==> src/rtl/autorange_sequencer.sv <==
// Autorange sequencer: drives conversion starts, steps the input range from results,
// averages accepted counts (only when AUTORANGE_AVG_EN is defined) and hands off results.
module autorange_sequencer #(
  parameter int RANGE_SEL_WIDTH = 2,
  parameter int NUM_RANGES      = 4,
  parameter int COUNT_W         = 32,
  parameter int UP_THRESH       = 180000,
  parameter int DN_THRESH       = 16000,
  parameter int AVG_LOG2        = 2,
  parameter int SETTLE_TICKS    = 64,
  parameter int MAX_HOPS        = 3,
  parameter int WDOG_TICKS      = 400000
) (
  input  logic                       clk_i,
  input  logic                       rst_i,
  input  logic                       enable_i,
  output logic                       meas_start_o,
  input  logic                       meas_busy_i,
  input  logic                       meas_ready_i,
  input  logic                       meas_error_i,
  input  logic [COUNT_W-1:0]         meas_count_i,
  output logic [RANGE_SEL_WIDTH-1:0] range_sel_o,
  output logic                       out_valid_o,
  input  logic                       out_ready_i,
  output logic [COUNT_W-1:0]         out_count_o,
  output logic [RANGE_SEL_WIDTH-1:0] out_range_o,
  output logic                       out_over_o,
  output logic                       fault_o
);

`ifdef AUTORANGE_AVG_EN
  localparam int AVG_N = AVG_LOG2;
`else
  // single sample per result; AVG_LOG2 has no effect in this build
  localparam int AVG_N = AVG_LOG2 * 0;
`endif
  localparam int SMP_W = AVG_N + 1;
  localparam int SET_W = (SETTLE_TICKS > 1) ? $clog2(SETTLE_TICKS) : 1;
  localparam int WD_W  = (WDOG_TICKS > 1) ? $clog2(WDOG_TICKS) : 1;
  localparam int HOP_W = $clog2(MAX_HOPS + 1);

  localparam logic [SMP_W-1:0]           SMP_LAST = SMP_W'((1 << AVG_N) - 1);
  localparam logic [SET_W-1:0]           SET_LAST = SET_W'(SETTLE_TICKS - 1);
  localparam logic [WD_W-1:0]            WD_LAST  = WD_W'(WDOG_TICKS - 1);
  localparam logic [HOP_W-1:0]           HOP_MAX  = HOP_W'(MAX_HOPS);
  localparam logic [RANGE_SEL_WIDTH-1:0] RNG_TOP  = RANGE_SEL_WIDTH'(NUM_RANGES - 1);
  localparam logic [COUNT_W-1:0]         UP_T     = COUNT_W'(UP_THRESH);
  localparam logic [COUNT_W-1:0]         DN_T     = COUNT_W'(DN_THRESH);

  typedef enum logic [2:0] {
    S_IDLE, S_SETTLE, S_START, S_WAIT, S_EVAL, S_PRESENT, S_FAULT
  } state_e;

  state_e                     state_q, state_d;
  logic [RANGE_SEL_WIDTH-1:0] range_q, range_d;
  logic [HOP_W-1:0]           hops_q, hops_d;
  logic [SMP_W-1:0]           smp_q, smp_d;
  logic [SET_W-1:0]           settle_q, settle_d;
  logic [WD_W-1:0]            wdog_q, wdog_d;
  logic                       ev_err_q, ev_err_d;
  logic [COUNT_W-1:0]         ev_count_q, ev_count_d;
  logic                       meas_start_q, meas_start_d;
  logic                       out_valid_q, out_valid_d;
  logic [COUNT_W-1:0]         out_count_q, out_count_d;
  logic [RANGE_SEL_WIDTH-1:0] out_range_q, out_range_d;
  logic                       out_over_q, out_over_d;
  logic                       fault_q, fault_d;
  logic                       hot, up_ok, dn_ok;
`ifdef AUTORANGE_AVG_EN
  localparam int ACC_W = COUNT_W + AVG_N;
  logic [ACC_W-1:0]           acc_q, acc_d, acc_sum;
`endif

  always_comb begin
    state_d     = state_q;
    range_d     = range_q;
    hops_d      = hops_q;
    smp_d       = smp_q;
    settle_d    = settle_q;
    wdog_d      = wdog_q;
    ev_err_d    = ev_err_q;
    ev_count_d  = ev_count_q;
    out_count_d = out_count_q;
    out_range_d = out_range_q;
    out_over_d  = out_over_q;
`ifdef AUTORANGE_AVG_EN
    acc_d       = acc_q;
    acc_sum     = acc_q + ACC_W'(ev_count_q);
`endif
    hot   = ev_err_q || (ev_count_q > UP_T);
    up_ok = (range_q < RNG_TOP) && (hops_q < HOP_MAX);
    dn_ok = (range_q != '0) && (hops_q < HOP_MAX);

    // enable drop aborts everything except a pending result or a latched fault
    if (!enable_i && state_q != S_FAULT && state_q != S_PRESENT) begin
      state_d = S_IDLE;
    end else begin
      case (state_q)
        S_IDLE: begin
          if (enable_i) begin
            hops_d   = '0;
            smp_d    = '0;
            settle_d = '0;
`ifdef AUTORANGE_AVG_EN
            acc_d    = '0;
`endif
            state_d  = S_SETTLE;
          end
        end
        S_SETTLE: begin
          if (settle_q == SET_LAST) state_d = S_START;
          else settle_d = settle_q + SET_W'(1);
        end
        S_START: begin
          if (meas_busy_i) begin
            wdog_d  = '0;
            state_d = S_WAIT;
          end
        end
        S_WAIT: begin
          if (meas_error_i || meas_ready_i) begin
            ev_err_d   = meas_error_i;
            ev_count_d = meas_count_i;
            state_d    = S_EVAL;
          end else if (wdog_q == WD_LAST) begin
            state_d = S_FAULT;
          end else begin
            wdog_d = wdog_q + WD_W'(1);
          end
        end
        S_EVAL: begin
          if (hot && up_ok) begin
            range_d  = range_q + RANGE_SEL_WIDTH'(1);
            hops_d   = hops_q + HOP_W'(1);
            smp_d    = '0;
            settle_d = '0;
`ifdef AUTORANGE_AVG_EN
            acc_d    = '0;
`endif
            state_d  = S_SETTLE;
          end else if (hot) begin
            out_count_d = ev_err_q ? '1 : ev_count_q;
            out_over_d  = 1'b1;
            out_range_d = range_q;
            state_d     = S_PRESENT;
          end else if (ev_count_q < DN_T && dn_ok) begin
            range_d  = range_q - RANGE_SEL_WIDTH'(1);
            hops_d   = hops_q + HOP_W'(1);
            smp_d    = '0;
            settle_d = '0;
`ifdef AUTORANGE_AVG_EN
            acc_d    = '0;
`endif
            state_d  = S_SETTLE;
          end else begin
            smp_d = smp_q + SMP_W'(1);
`ifdef AUTORANGE_AVG_EN
            acc_d = acc_sum;
`endif
            if (smp_q == SMP_LAST) begin
`ifdef AUTORANGE_AVG_EN
              out_count_d = acc_sum[AVG_N +: COUNT_W];
`else
              out_count_d = ev_count_q;
`endif
              out_over_d  = 1'b0;
              out_range_d = range_q;
              state_d     = S_PRESENT;
            end else begin
              state_d = S_START;
            end
          end
        end
        S_PRESENT: begin
          if (out_ready_i) begin
            hops_d  = '0;
            smp_d   = '0;
`ifdef AUTORANGE_AVG_EN
            acc_d   = '0;
`endif
            state_d = enable_i ? S_START : S_IDLE;
          end
        end
        S_FAULT: begin
          if (!enable_i) state_d = S_IDLE;
        end
        default: state_d = S_IDLE;
      endcase
    end

    meas_start_d = (state_d == S_START);
    out_valid_d  = (state_d == S_PRESENT);
    fault_d      = (state_d == S_FAULT);
  end

  always_ff @(posedge clk_i or posedge rst_i) begin
    if (rst_i) begin
      state_q      <= S_IDLE;
      range_q      <= RNG_TOP;
      hops_q       <= '0;
      smp_q        <= '0;
      settle_q     <= '0;
      wdog_q       <= '0;
      ev_err_q     <= 1'b0;
      ev_count_q   <= '0;
      meas_start_q <= 1'b0;
      out_valid_q  <= 1'b0;
      out_count_q  <= '0;
      out_range_q  <= '0;
      out_over_q   <= 1'b0;
      fault_q      <= 1'b0;
`ifdef AUTORANGE_AVG_EN
      acc_q        <= '0;
`endif
    end else begin
      state_q      <= state_d;
      range_q      <= range_d;
      hops_q       <= hops_d;
      smp_q        <= smp_d;
      settle_q     <= settle_d;
      wdog_q       <= wdog_d;
      ev_err_q     <= ev_err_d;
      ev_count_q   <= ev_count_d;
      meas_start_q <= meas_start_d;
      out_valid_q  <= out_valid_d;
      out_count_q  <= out_count_d;
      out_range_q  <= out_range_d;
      out_over_q   <= out_over_d;
      fault_q      <= fault_d;
`ifdef AUTORANGE_AVG_EN
      acc_q        <= acc_d;
`endif
    end
  end

  assign meas_start_o = meas_start_q;
  assign range_sel_o  = range_q;
  assign out_valid_o  = out_valid_q;
  assign out_count_o  = out_count_q;
  assign out_range_o  = out_range_q;
  assign out_over_o   = out_over_q;
  assign fault_o      = fault_q;

endmodule

==> config.mk <==
export PLATFORM = ihp-sg13g2
export DESIGN_NAME = autorange_sequencer
export DESIGN_NICKNAME = d
export VERILOG_FILES = /design/src/rtl/autorange_sequencer.sv
export SDC_FILE = /design/constraint.sdc
export NUM_CORES = 1
export LEC_CHECK = 0
export BUFFER_PORTS_ARGS = -buffer_cell sg13g2_buf_2
export CAP_MARGIN = 20
export CELL_PAD_IN_SITES_DETAIL_PLACEMENT = 0
export CELL_PAD_IN_SITES_GLOBAL_PLACEMENT = 2
export CORE_MARGIN = 24
export CORE_UTILIZATION = 42
export CTS_BUF_LIST = sg13g2_buf_8 sg13g2_buf_16
export DETAILED_ROUTE_END_ITERATION = 12
export PLACE_DENSITY = 0.92
export SYNTH_ARGS = -nofsm -noshare
export SYNTH_HDL_FRONTEND = slang
export SYNTH_SLANG_ARGS = --single-unit
==> constraint.sdc <==
create_clock -name clk_i -period 4.8 [get_ports clk_i]
set_clock_uncertainty 0.2 [all_clocks]
set_input_delay 0.72 -clock clk_i [delete_from_list [all_inputs] [get_ports clk_i]]
set_output_delay 0.72 -clock clk_i [all_outputs]
set_load 0.01 [all_outputs]
==> metrics.txt, run 1 <==
Netlist Area Pre-Place=8950 um^2; Worst slew margin=81.9%; status=finished with violations; Final Net Count=643; CTS tree=built; Cell Area, Placed=9660 um^2; Seq/Total Area, Yosys=56.9%; Switching Share=16.0%; Gate power share=4.8%; Final Hold Vio Count=0; I/O pin cnt=79; first-pass GRT wire length=25,400 um; Max-Cap Viols=0; clock group share of total power=36.9%; Clock transition at path regs=0.03 ns; drt drc=0; synthesized flop and latch total=104; Tot Pwr=2.05 mW; depth of the worst register-to-register path=11; GRT Total Usage=6.03%; Multi-input gate area=3260 um^2; Metal2 WL=9010 um; CTS sink cnt=104; nature of the critical path startpoint=flop; Syn Area/Cell=18.2 um^2; distinct cell type count after synthesis=33; Die ar.=37,600 um^2; vias in the first global route=3,833; clock buffer depth=2; antenna cells=0; fin area=10,500 um^2; largest net degree at the start of global routing=17; Syn Nets=531; max-slew violation count=0; DR pass1 iterations=4; Post-CTS Setup Inserts=0; core area=20,400 um^2; chip height=194 um; f_max=0.441 GHz; Sequential cell area=5090 um^2; worst reg2reg setup slack=2.53 ns; Hold Path Sink=out_over_o; CTS Buf Count=17; DR iter-0 viols=212; internal power=1.72 mW; fin crit period=2.27 ns; critical-path maximum fanout=8; P_sw=0.327 mW; violated checks=fanout limit; fill count=1,126; Worst Setup End Kind=flop; Metal3 wire len=7250 um; Worst EP arrival=2.23 ns; Crit Reg-Reg Endpoint=out_count_o[1]; HPWL after DPL=13,000 um; LEAKAGE=687 nW; largest area contributor in the netlist=dfrbpq_1; proportion of layout cells with a drive suffix above 1=17.4%; Reg power frac=58.2%; setup_tns=0 ns; GPL Wtd Cong=0.495; tap cells=0; worst vdd ir=3440 uV; Req. time, crit path=4.76 ns; I/O Buffers=78; CTS H-Tree Depth=4; initial antenna violation count=0; total number of vias=3,791; area delta synth->final=16.8%; top cell type's share of synthesized area=56.9%; Synth area leaders=dfrbpq_1 57%, o21ai_1 9.0%, mux2_1 6.7%; root buffer cell=buf_8; post_cts resized=0; total gr overflow=0; Routed WL=16,600 um; worst hold path type=flop to flop; Post-synth top flop=dfrbpq_1; Final ANT Viol Nets=0; Crit Path Category=flop to flop; PD cells=196 nW/um^2; Worst-Margin Slew=0.455 ns; Syn Inst Count=492; Initial Util=43.9%; HP Start=out_over_o; fin crit share=47.3%; FP Rows=37; Metal4 wire length=294 um; Finish-stage setup viols=0; CTS Hold Bufs=0; drt via density=6.21; die width=194 um; Routed WL per cell=27.1 um; RSZ-0062 raised after global routing=false; worst skew pair latency=0.30 ns; max-fanout violation count=1; worst r2r src=ev_count_q[28]; Yosys warnings=1; hold path cells=2
==> cell families after synthesis <==
kind of cell / synth area share, %
flops: 56.9
buf+inv: 6.71
simple gates: 14.3
compound gates: 12.4
xor+xnor: 2.92
mux: 6.69
==> synth_stat cells (6+ instances only) <==
cell and n:
nand2_1 23, a21oi_1 16, nand4_1 18, and2_1 8
nand3_1 16, nor2b_1 7, mux2_1 33, buf_4 7
inv_1 52, nor2_1 34, buf_1 15, a22oi_1 6
o21ai_1 89, dfrbpq_1 104, nor3_1 8, xor2_1 15
==> cell usage in the layout, fill, tap and decap left out <==
master    netlist  final
and3_1          2      2
nor2b_2         2      2
mux2_1         33     33
nor2_1         34     34
inv_1          52     60
nor3_1          8      8
a21o_1          3      3
or2_1           5      5
a21oi_2         2      2
nor2_2          2      2
buf_16          0     16
nand2_1        23     23
a21oi_1        16     16
or4_1           2      2
o21ai_1        89     89
nand2b_2        1      1
a22oi_1         6      6
and4_1          2      2
nand3_1        16     16
and2_1          8      8
a221oi_1        2      2
buf_2           4     78
xor2_1         15     15
or3_1           2      2
buf_8           3      1
nor4_2          3      3
and4_2          1      1
buf_1          15     44
nor4_1          2      2
nand4_1        18     18
xnor2_1         3      3
dfrbpq_1      104    104
nor2b_1         7      7
==> registers in the layout, indices dropped and copies added, names as in the netlist, 2 cells and up <==
register	count
state_q	3
ev_count_q	32
wdog_q	19
settle_q	6
out_count_o	32
hops_q	2
out_range_o	2
range_sel_o	2
==> power by group through the flow <==
stage | Sequential [mW] | Clock (mW) | Combinational (mW)
global route | 1.19 | 0.802 | 0.111
finish | 1.19 | 0.756 | 0.0983
detailed placement | 1.20 | 0 | 0.0989
CTS | 1.19 | 0.768 | 0.0995
floorplan | 1.20 | 0 | 0.0677
global placement | 1.20 | 0 | 0.0982
==> through the flow <==
| step | hold WS, ns | std cells | util [%] | setup WS [ns] |
|---|---|---|---|---|
| 2_1_floorplan | 0.0715 | 492 | - | 1.88 |
| 3_3_place_gp | 0.0857 | 585 | 47.3 | 2.35 |
| 3_5_place_dp | 0.0907 | 585 | 47.3 | 2.31 |
| 4_1_cts | 0.101 | 610 | 51.2 | 2.52 |
| 5_1_grt | 0.113 | 610 | 51.2 | 2.29 |
| 6_report | 0.0975 | 610 | 51.2 | 2.53 |
==> area by class of cell <==
cell class	count	area share (%)
Sequential cell	104	48.7
Inverter	52	2.71
Clock buffer	17	7.17
Clock inverter	8	0.417
Multi-Input combinational cell	307	31.2
Timing Repair Buffer	122	9.82
==> how the worst max path moves through the flow <==
stage / from / endpoint / slack, ns / depth (start not counted)
after floorplan: rst_i / ev_count_q[0] / 1.88 / 1
after global placement: enable_i / out_count_o[1] / 2.35 / 11
after detailed placement: enable_i / out_count_o[3] / 2.31 / 11
after CTS: ev_count_q[2] / out_count_o[1] / 2.52 / 11
after global routing: ev_count_q[20] / out_count_o[1] / 2.29 / 11
final: ev_count_q[28] / out_count_o[1] / 2.53 / 11
==> per-layer routing <==
metal | track usage (%) | vias up | share of wire, %
Metal1 | - | 1992 | -
Metal2 | 15.5 | 1734 | 54
Metal3 | 9.26 | 65 | 44
Metal4 | 0 | 0 | 1.8
Metal5 | 0 | - | 0
==> critical path, stage by stage, from the launching register on <==
cell      delay, ns
dfrbpq_1       0.21
nor4_2         0.15
nand4_1        0.30
nor2b_2        0.12
nand4_1        0.14
a21oi_2        0.17
buf_1          0.19
buf_1          0.15
buf_1          0.18
buf_1          0.19
o21ai_1        0.08
o21ai_1        0.05
Power figures use the tool's default switching activity.
==> inputs of run 2 (changes only) <==
--- a/config.mk
+++ b/config.mk
@@ -10,10 +10,10 @@
 export CELL_PAD_IN_SITES_DETAIL_PLACEMENT = 0
 export CELL_PAD_IN_SITES_GLOBAL_PLACEMENT = 2
 export CORE_MARGIN = 24
-export CORE_UTILIZATION = 42
+export CORE_UTILIZATION = 39
 export CTS_BUF_LIST = sg13g2_buf_8 sg13g2_buf_16
 export DETAILED_ROUTE_END_ITERATION = 12
-export PLACE_DENSITY = 0.92
+export PLACE_DENSITY = 0.86
 export SYNTH_ARGS = -nofsm -noshare
 export SYNTH_HDL_FRONTEND = slang
 export SYNTH_SLANG_ARGS = --single-unit
==> constraint.sdc (replaced) <==
create_clock -name clk_i -period 2.3 [get_ports clk_i]
set_clock_uncertainty 0.2 [all_clocks]
set_input_delay 0.345 -clock clk_i [delete_from_list [all_inputs] [get_ports clk_i]]
set_output_delay 0.345 -clock clk_i [all_outputs]
set_load 0.01 [all_outputs]
==> run 2 against run 1 <==
  * The flow still finishes with violations (fanout limit)
  * First-iteration DRC count down 25%
  * Wire length is 1.3% higher
  * Total power grew 110%
  * Final cell count up 2.5%
  * Core utilization decreased by 3.4 points
  * Via count down 0.76%
  * Final area up 2.0%
  * Combinational power up 120%
  * Flip-flop and latch count unchanged
  * Largest power group unchanged
  * Non-clock buffer count up 15
  * Fmax is 19% higher
  * Global-route usage fell by 0.30 points
==> metrics.txt, run 2 (same netlist as run 1, synthesis figures left out) <==
status=finished with violations; violated checks=fanout limit; Gate power share=5.1%; DR pass1 iterations=4; Final Net Count=658; fin crit share=83.0%; root buffer cell=buf_8; HPWL after DPL=13,300 um; Crit. Startpoint=state_q[0]; Switching Share=15.9%; worst r2r src=state_q[0]; antenna cells=0; max-fanout violation count=1; clock group share of total power=36.7%; setup_tns=0 ns; initial antenna violation count=0; Worst-Margin Slew=0.393 ns; Crit Path Category=flop to flop; DP Worst Slack=0.388 ns; HP Start=meas_count_i[21]; Cell Area, Placed=9700 um^2; Initial Util=40.2%; Inst Count DP=589; Worst Slack Setup Final=0.391 ns; LEAKAGE=788 nW; internal power=3.60 mW; CTS tree=built; fin crit period=1.91 ns; Reg power frac=58.2%; fill count=1,298; CTS Buf Count=17; clock buffer depth=2; Final ANT Viol Nets=0; PD cells=401 nW/um^2; vias in the first global route=3,924; post_cts resized=0; Max-Cap Viols=0; DR iter-0 viols=160; Clock transition at path regs=0.03 ns; drt via density=6.02; drt drc=0; worst skew pair latency=0.31 ns; area delta synth->final=19.2%; final non-filler cell total=625; Die ar.=39,800 um^2; Final Hold Vio Count=0; worst hold path type=input pin to flop; Routed WL=16,800 um; CTS H-Tree Depth=4; largest net degree at the start of global routing=17; CTS sink cnt=104; proportion of layout cells with a drive suffix above 1=17.4%; Routed WL per cell=26.8 um; f_max=0.524 GHz; GPL Wtd Cong=0.534; Tot Pwr=4.28 mW; fin area=10,700 um^2; worst vdd ir=3800 uV; Worst Setup End Kind=flop; I/O Buffers=78; core area=22,300 um^2; tap cells=0; chip height=200 um; GRT Total Usage=5.73%; RSZ-0062 raised after global routing=false; I/O pin cnt=79; Finish-stage setup viols=0; P_sw=0.679 mW; total number of vias=3,762; max-slew violation count=0; FP Rows=39; most common cell after layout, fill and taps aside=dfrbpq_1; first-pass GRT wire length=25,800 um; critical-path maximum fanout=8; Worst EP arrival=1.88 ns; Worst slew margin=84.3%; nature of the critical path startpoint=flop; commonest cells after routing, fill and taps aside=104 x dfrbpq_1, 89 x o21ai_1, 80 x buf_2; Req. time, crit path=2.28 ns; die width=200 um; total gr overflow=0
## run 2: cell type report
type	count	area, um^2	area share [%]
clock buffer	17	749	7.02
clock inverter	8	43.5	0.408
inverter	52	285	2.67
multi-input combinational	307	3260	30.5
sequential	104	5090	47.8
timing repair buffer	137	1240	11.6
## run 2: path summary, 6_finish.rpt
path	slack, ns	to	cells after the start
setup / recovery	0.39	ev_count_q[29]	7
hold / removal	0.04	ev_count_q[21]	2
setup reg to reg	0.39	ev_count_q[29]	7
hold reg to reg	0.10	out_count_o[5]	2
max in group asynchronous	1.18	out_count_o[28]	5
min in group asynchronous	0.11	out_count_o[1]	2
## run 2: power by group through the flow
| stage | combinational (mW) | clock [mW] | sequential (mW) |
|---|---|---|---|
| finish | 0.219 | 1.57 | 2.49 |
| global placement | 0.203 | 0 | 2.51 |
| CTS | 0.208 | 1.60 | 2.49 |
| floorplan | 0.141 | 0 | 2.50 |
| global route | 0.244 | 1.67 | 2.49 |
| detailed placement | 0.207 | 0 | 2.51 |
## run 2: worst max-delay path, cell delays in order (launching register included)
cell      delay [ns]
dfrbpq_1        0.27
nor2b_2         0.18
and2_1          0.14
and2_1          0.16
nor2b_1         0.16
buf_1           0.21
buf_1           0.26
mux2_1          0.22
## run 2: metal layers
metal   up-vias  track usage, %  wire (um)
Metal1     2022               -          -
Metal2     1689            14.6       9340
Metal3       49            8.87       7160
Metal4        2          0.0449        272
Metal5        -               0          7
## run 2: through the flow
step	hold slack [ns]	utilization [%]
CTS	0.00392	47.1
global route	0.00348	47.9
floorplan	0.0715	-
global placement	0.0884	43.5
finish	0.0352	47.9
detailed placement	0.0903	43.5
## run 2: timing repair
action,in CTS,in global routing
endpoints found under the hold margin,0,11
setup buffers,0,0
hold buffers,0,11
endpoints found under the setup margin,0,0
==> inputs of run 3 (changes only) <==
--- a/config.mk
+++ b/config.mk
@@ -10,10 +10,10 @@
 export CELL_PAD_IN_SITES_DETAIL_PLACEMENT = 0
 export CELL_PAD_IN_SITES_GLOBAL_PLACEMENT = 2
 export CORE_MARGIN = 24
-export CORE_UTILIZATION = 39
+export CORE_UTILIZATION = 35
 export CTS_BUF_LIST = sg13g2_buf_8 sg13g2_buf_16
 export DETAILED_ROUTE_END_ITERATION = 12
-export PLACE_DENSITY = 0.86
+export PLACE_DENSITY = 0.82
 export SYNTH_ARGS = -nofsm -noshare
 export SYNTH_HDL_FRONTEND = slang
 export SYNTH_SLANG_ARGS = --single-unit
==> constraint.sdc (replaced) <==
create_clock -name clk_i -period 1.6 [get_ports clk_i]
set_clock_uncertainty 0.2 [all_clocks]
set_input_delay 0.24 -clock clk_i [delete_from_list [all_inputs] [get_ports clk_i]]
set_output_delay 0.24 -clock clk_i [all_outputs]
set_load 0.01 [all_outputs]
==> run 3 against run 2 <==
  * The flow finishes with violations (fanout limit, setup timing)
  * Worst hold slack lost 0.021 ns
  * Non-clock buffer count increased by 118
  * Combinational power rose by 100%
  * Total power rose by 46%
  * First-iteration DRC count increased by 18%
  * Critical path depth is 5 higher
  * Clock power is 43% higher
  * Flip-flop and latch count unchanged
  * Clock-buffer cell count unchanged
  * Fmax rose by 11%
  * Critical endpoint is now out_count_o[27]
==> metrics.txt, run 3 (same netlist as run 1, synthesis figures left out) <==
status=finished with violations; violated checks=fanout limit, setup timing; Metal4 wire length=219 um; I/O Buffers=78; HPWL after DPL=14,300 um; fill count=1,398; worst vdd ir=17,000 uV; die width=208 um; Max-Cap Viols=0; fin area=12,400 um^2; Worst Slack Setup Final=-0.115 ns; chip height=208 um; Routed WL per cell=25.1 um; total number of vias=4,165; f_max=0.583 GHz; Finish-stage setup viols=51; max-slew violation count=0; critical-path maximum fanout=7; Final Hold Vio Count=0; CTS Buf Count=17; DP Worst Slack=-0.172 ns; tap cells=0; fin crit share=107%; clock buffer depth=2; CTS sink cnt=104; Routed WL=18,700 um; LEAKAGE=872 nW; root buffer cell=buf_8; commonest cells after routing, fill and taps aside=105 x buf_2, 102 x dfrbpq_1, 94 x buf_1; internal power=5.25 mW; DR iter-0 viols=188; core area=24,800 um^2; Final ANT Viol Nets=0; Worst slew margin=90.6%; fin crit period=1.71 ns; Worst EP arrival=1.68 ns; RSZ-0062 raised after global routing=true; Gate power share=7.1%; max-fanout violation count=1; area delta synth->final=38.4%; FP Rows=41; Worst Setup End Kind=flop; P_sw=1.01 mW; Reg power frac=56.9%; Crit Path Category=flop to flop; Metal3 wire len=7880 um; GRT Total Usage=5.92%; Switching Share=16.1%; nature of the critical path startpoint=flop; total gr overflow=0; proportion of layout cells with a drive suffix above 1=23.6%; drt via density=5.61; vias in the first global route=4,499; Final Net Count=776; CTS H-Tree Depth=4; Req. time, crit path=1.57 ns; Clock transition at path regs=0.03 ns; Metal2 WL=10,600 um; most common cell after layout, fill and taps aside=buf_2; worst skew pair latency=0.29 ns; Cell Area, Placed=10,400 um^2; GPL Wtd Cong=0.480; Worst-Margin Slew=0.236 ns; PD cells=505 nW/um^2; Top Layer Used=Metal4; worst hold path type=input pin to flop; Die ar.=43,200 um^2; first-pass GRT wire length=29,500 um; CTS tree=built; largest net degree at the start of global routing=17; clock group share of total power=36.0%; Initial Util=36.1%; antenna cells=0; I/O pin cnt=79; initial antenna violation count=0; DR pass1 iterations=4; drt drc=0
-- run 3: cell types whose count changed in the layout (fill, tap and decap cells not counted), sizes merged --
cell	previous run	this run
buf	143	240
dlygate4sd3	11	32
-- run 3: worst max-delay path: stages, from the launching register on --
cell      delay (ns)
dfrbpq_1        0.17
or4_1           0.23
o21ai_1         0.14
buf_1           0.11
a21oi_2         0.07
buf_1           0.08
o21ai_1         0.10
a21oi_2         0.11
buf_8           0.10
buf_16          0.08
buf_16          0.07
o21ai_1         0.05
o21ai_1         0.08
-- run 3: routing by layer --
metal	GRT usage (%)	up-vias
Metal1	-	2260
Metal2	15.5	1860
Metal3	8.92	45
Metal4	0.0412	0
Metal5	0	-
-- run 3: power by group through the flow --
| stage | clock network (mW) | logic (mW) | registers (mW) |
|---|---|---|---|
| 2_1_floorplan | 0 | 0.203 | 3.59 |
| 3_3_place_gp | 0 | 0.359 | 3.59 |
| 3_5_place_dp | 0 | 0.366 | 3.59 |
| 4_1_cts | 2.29 | 0.438 | 3.56 |
| 5_1_grt | 2.39 | 0.494 | 3.57 |
| 6_report | 2.25 | 0.444 | 3.57 |
-- run 3: final timing paths --
path                                         to            start  slack, ns  depth (start not counted)
worst max-delay path            out_count_o[27]    ev_count_q[0]      -0.11                         12
worst min-delay path                   ev_err_q     meas_error_i       0.01                          4
worst max register to register  out_count_o[27]    ev_count_q[0]      -0.11                         12
worst min register to register  out_count_o[22]  out_count_o[22]       0.10                          2
max in group asynchronous        ev_count_q[18]            rst_i       0.79                          4
min in group asynchronous        out_count_o[4]            rst_i       0.02                          2
-- run 3: cell type report --
class	instances	area [um^2]	share of cell area (%)
clock buffers	17	749	6.05
clock inverters	8	43.5	0.351
inverters	52	287	2.31
multi-input cells	307	3320	26.8
flip-flops and latches	104	5100	41.1
repair buffers	255	2890	23.3
-- run 3: timing repair --
action,CTS,global route
gates resized for setup,40,24
hold buffers,32,0
setup endpoints to repair,59,85
setup buffers,13,12
pin swaps,21,26
hold endpoints to repair,32,0
-- run 3: through the flow --
stage / setup TNS [ns] / power, mW / hold WS (ns) / cells / util, %
3_3_place_gp: -4.59 / 3.95 / 0.0890 / 668 / 42.1
6_report: -3.86 / 6.26 / 0.0145 / 743 / 50.0
4_1_cts: -4.96 / 6.30 / 0.00825 / 737 / 49.4
3_5_place_dp: -6.10 / 3.96 / 0.0898 / 668 / 42.1
5_1_grt: -9.42 / 6.45 / 0.0204 / 743 / 50.0
2_1_floorplan: 0 / 3.80 / 0.0715 / 492 / -
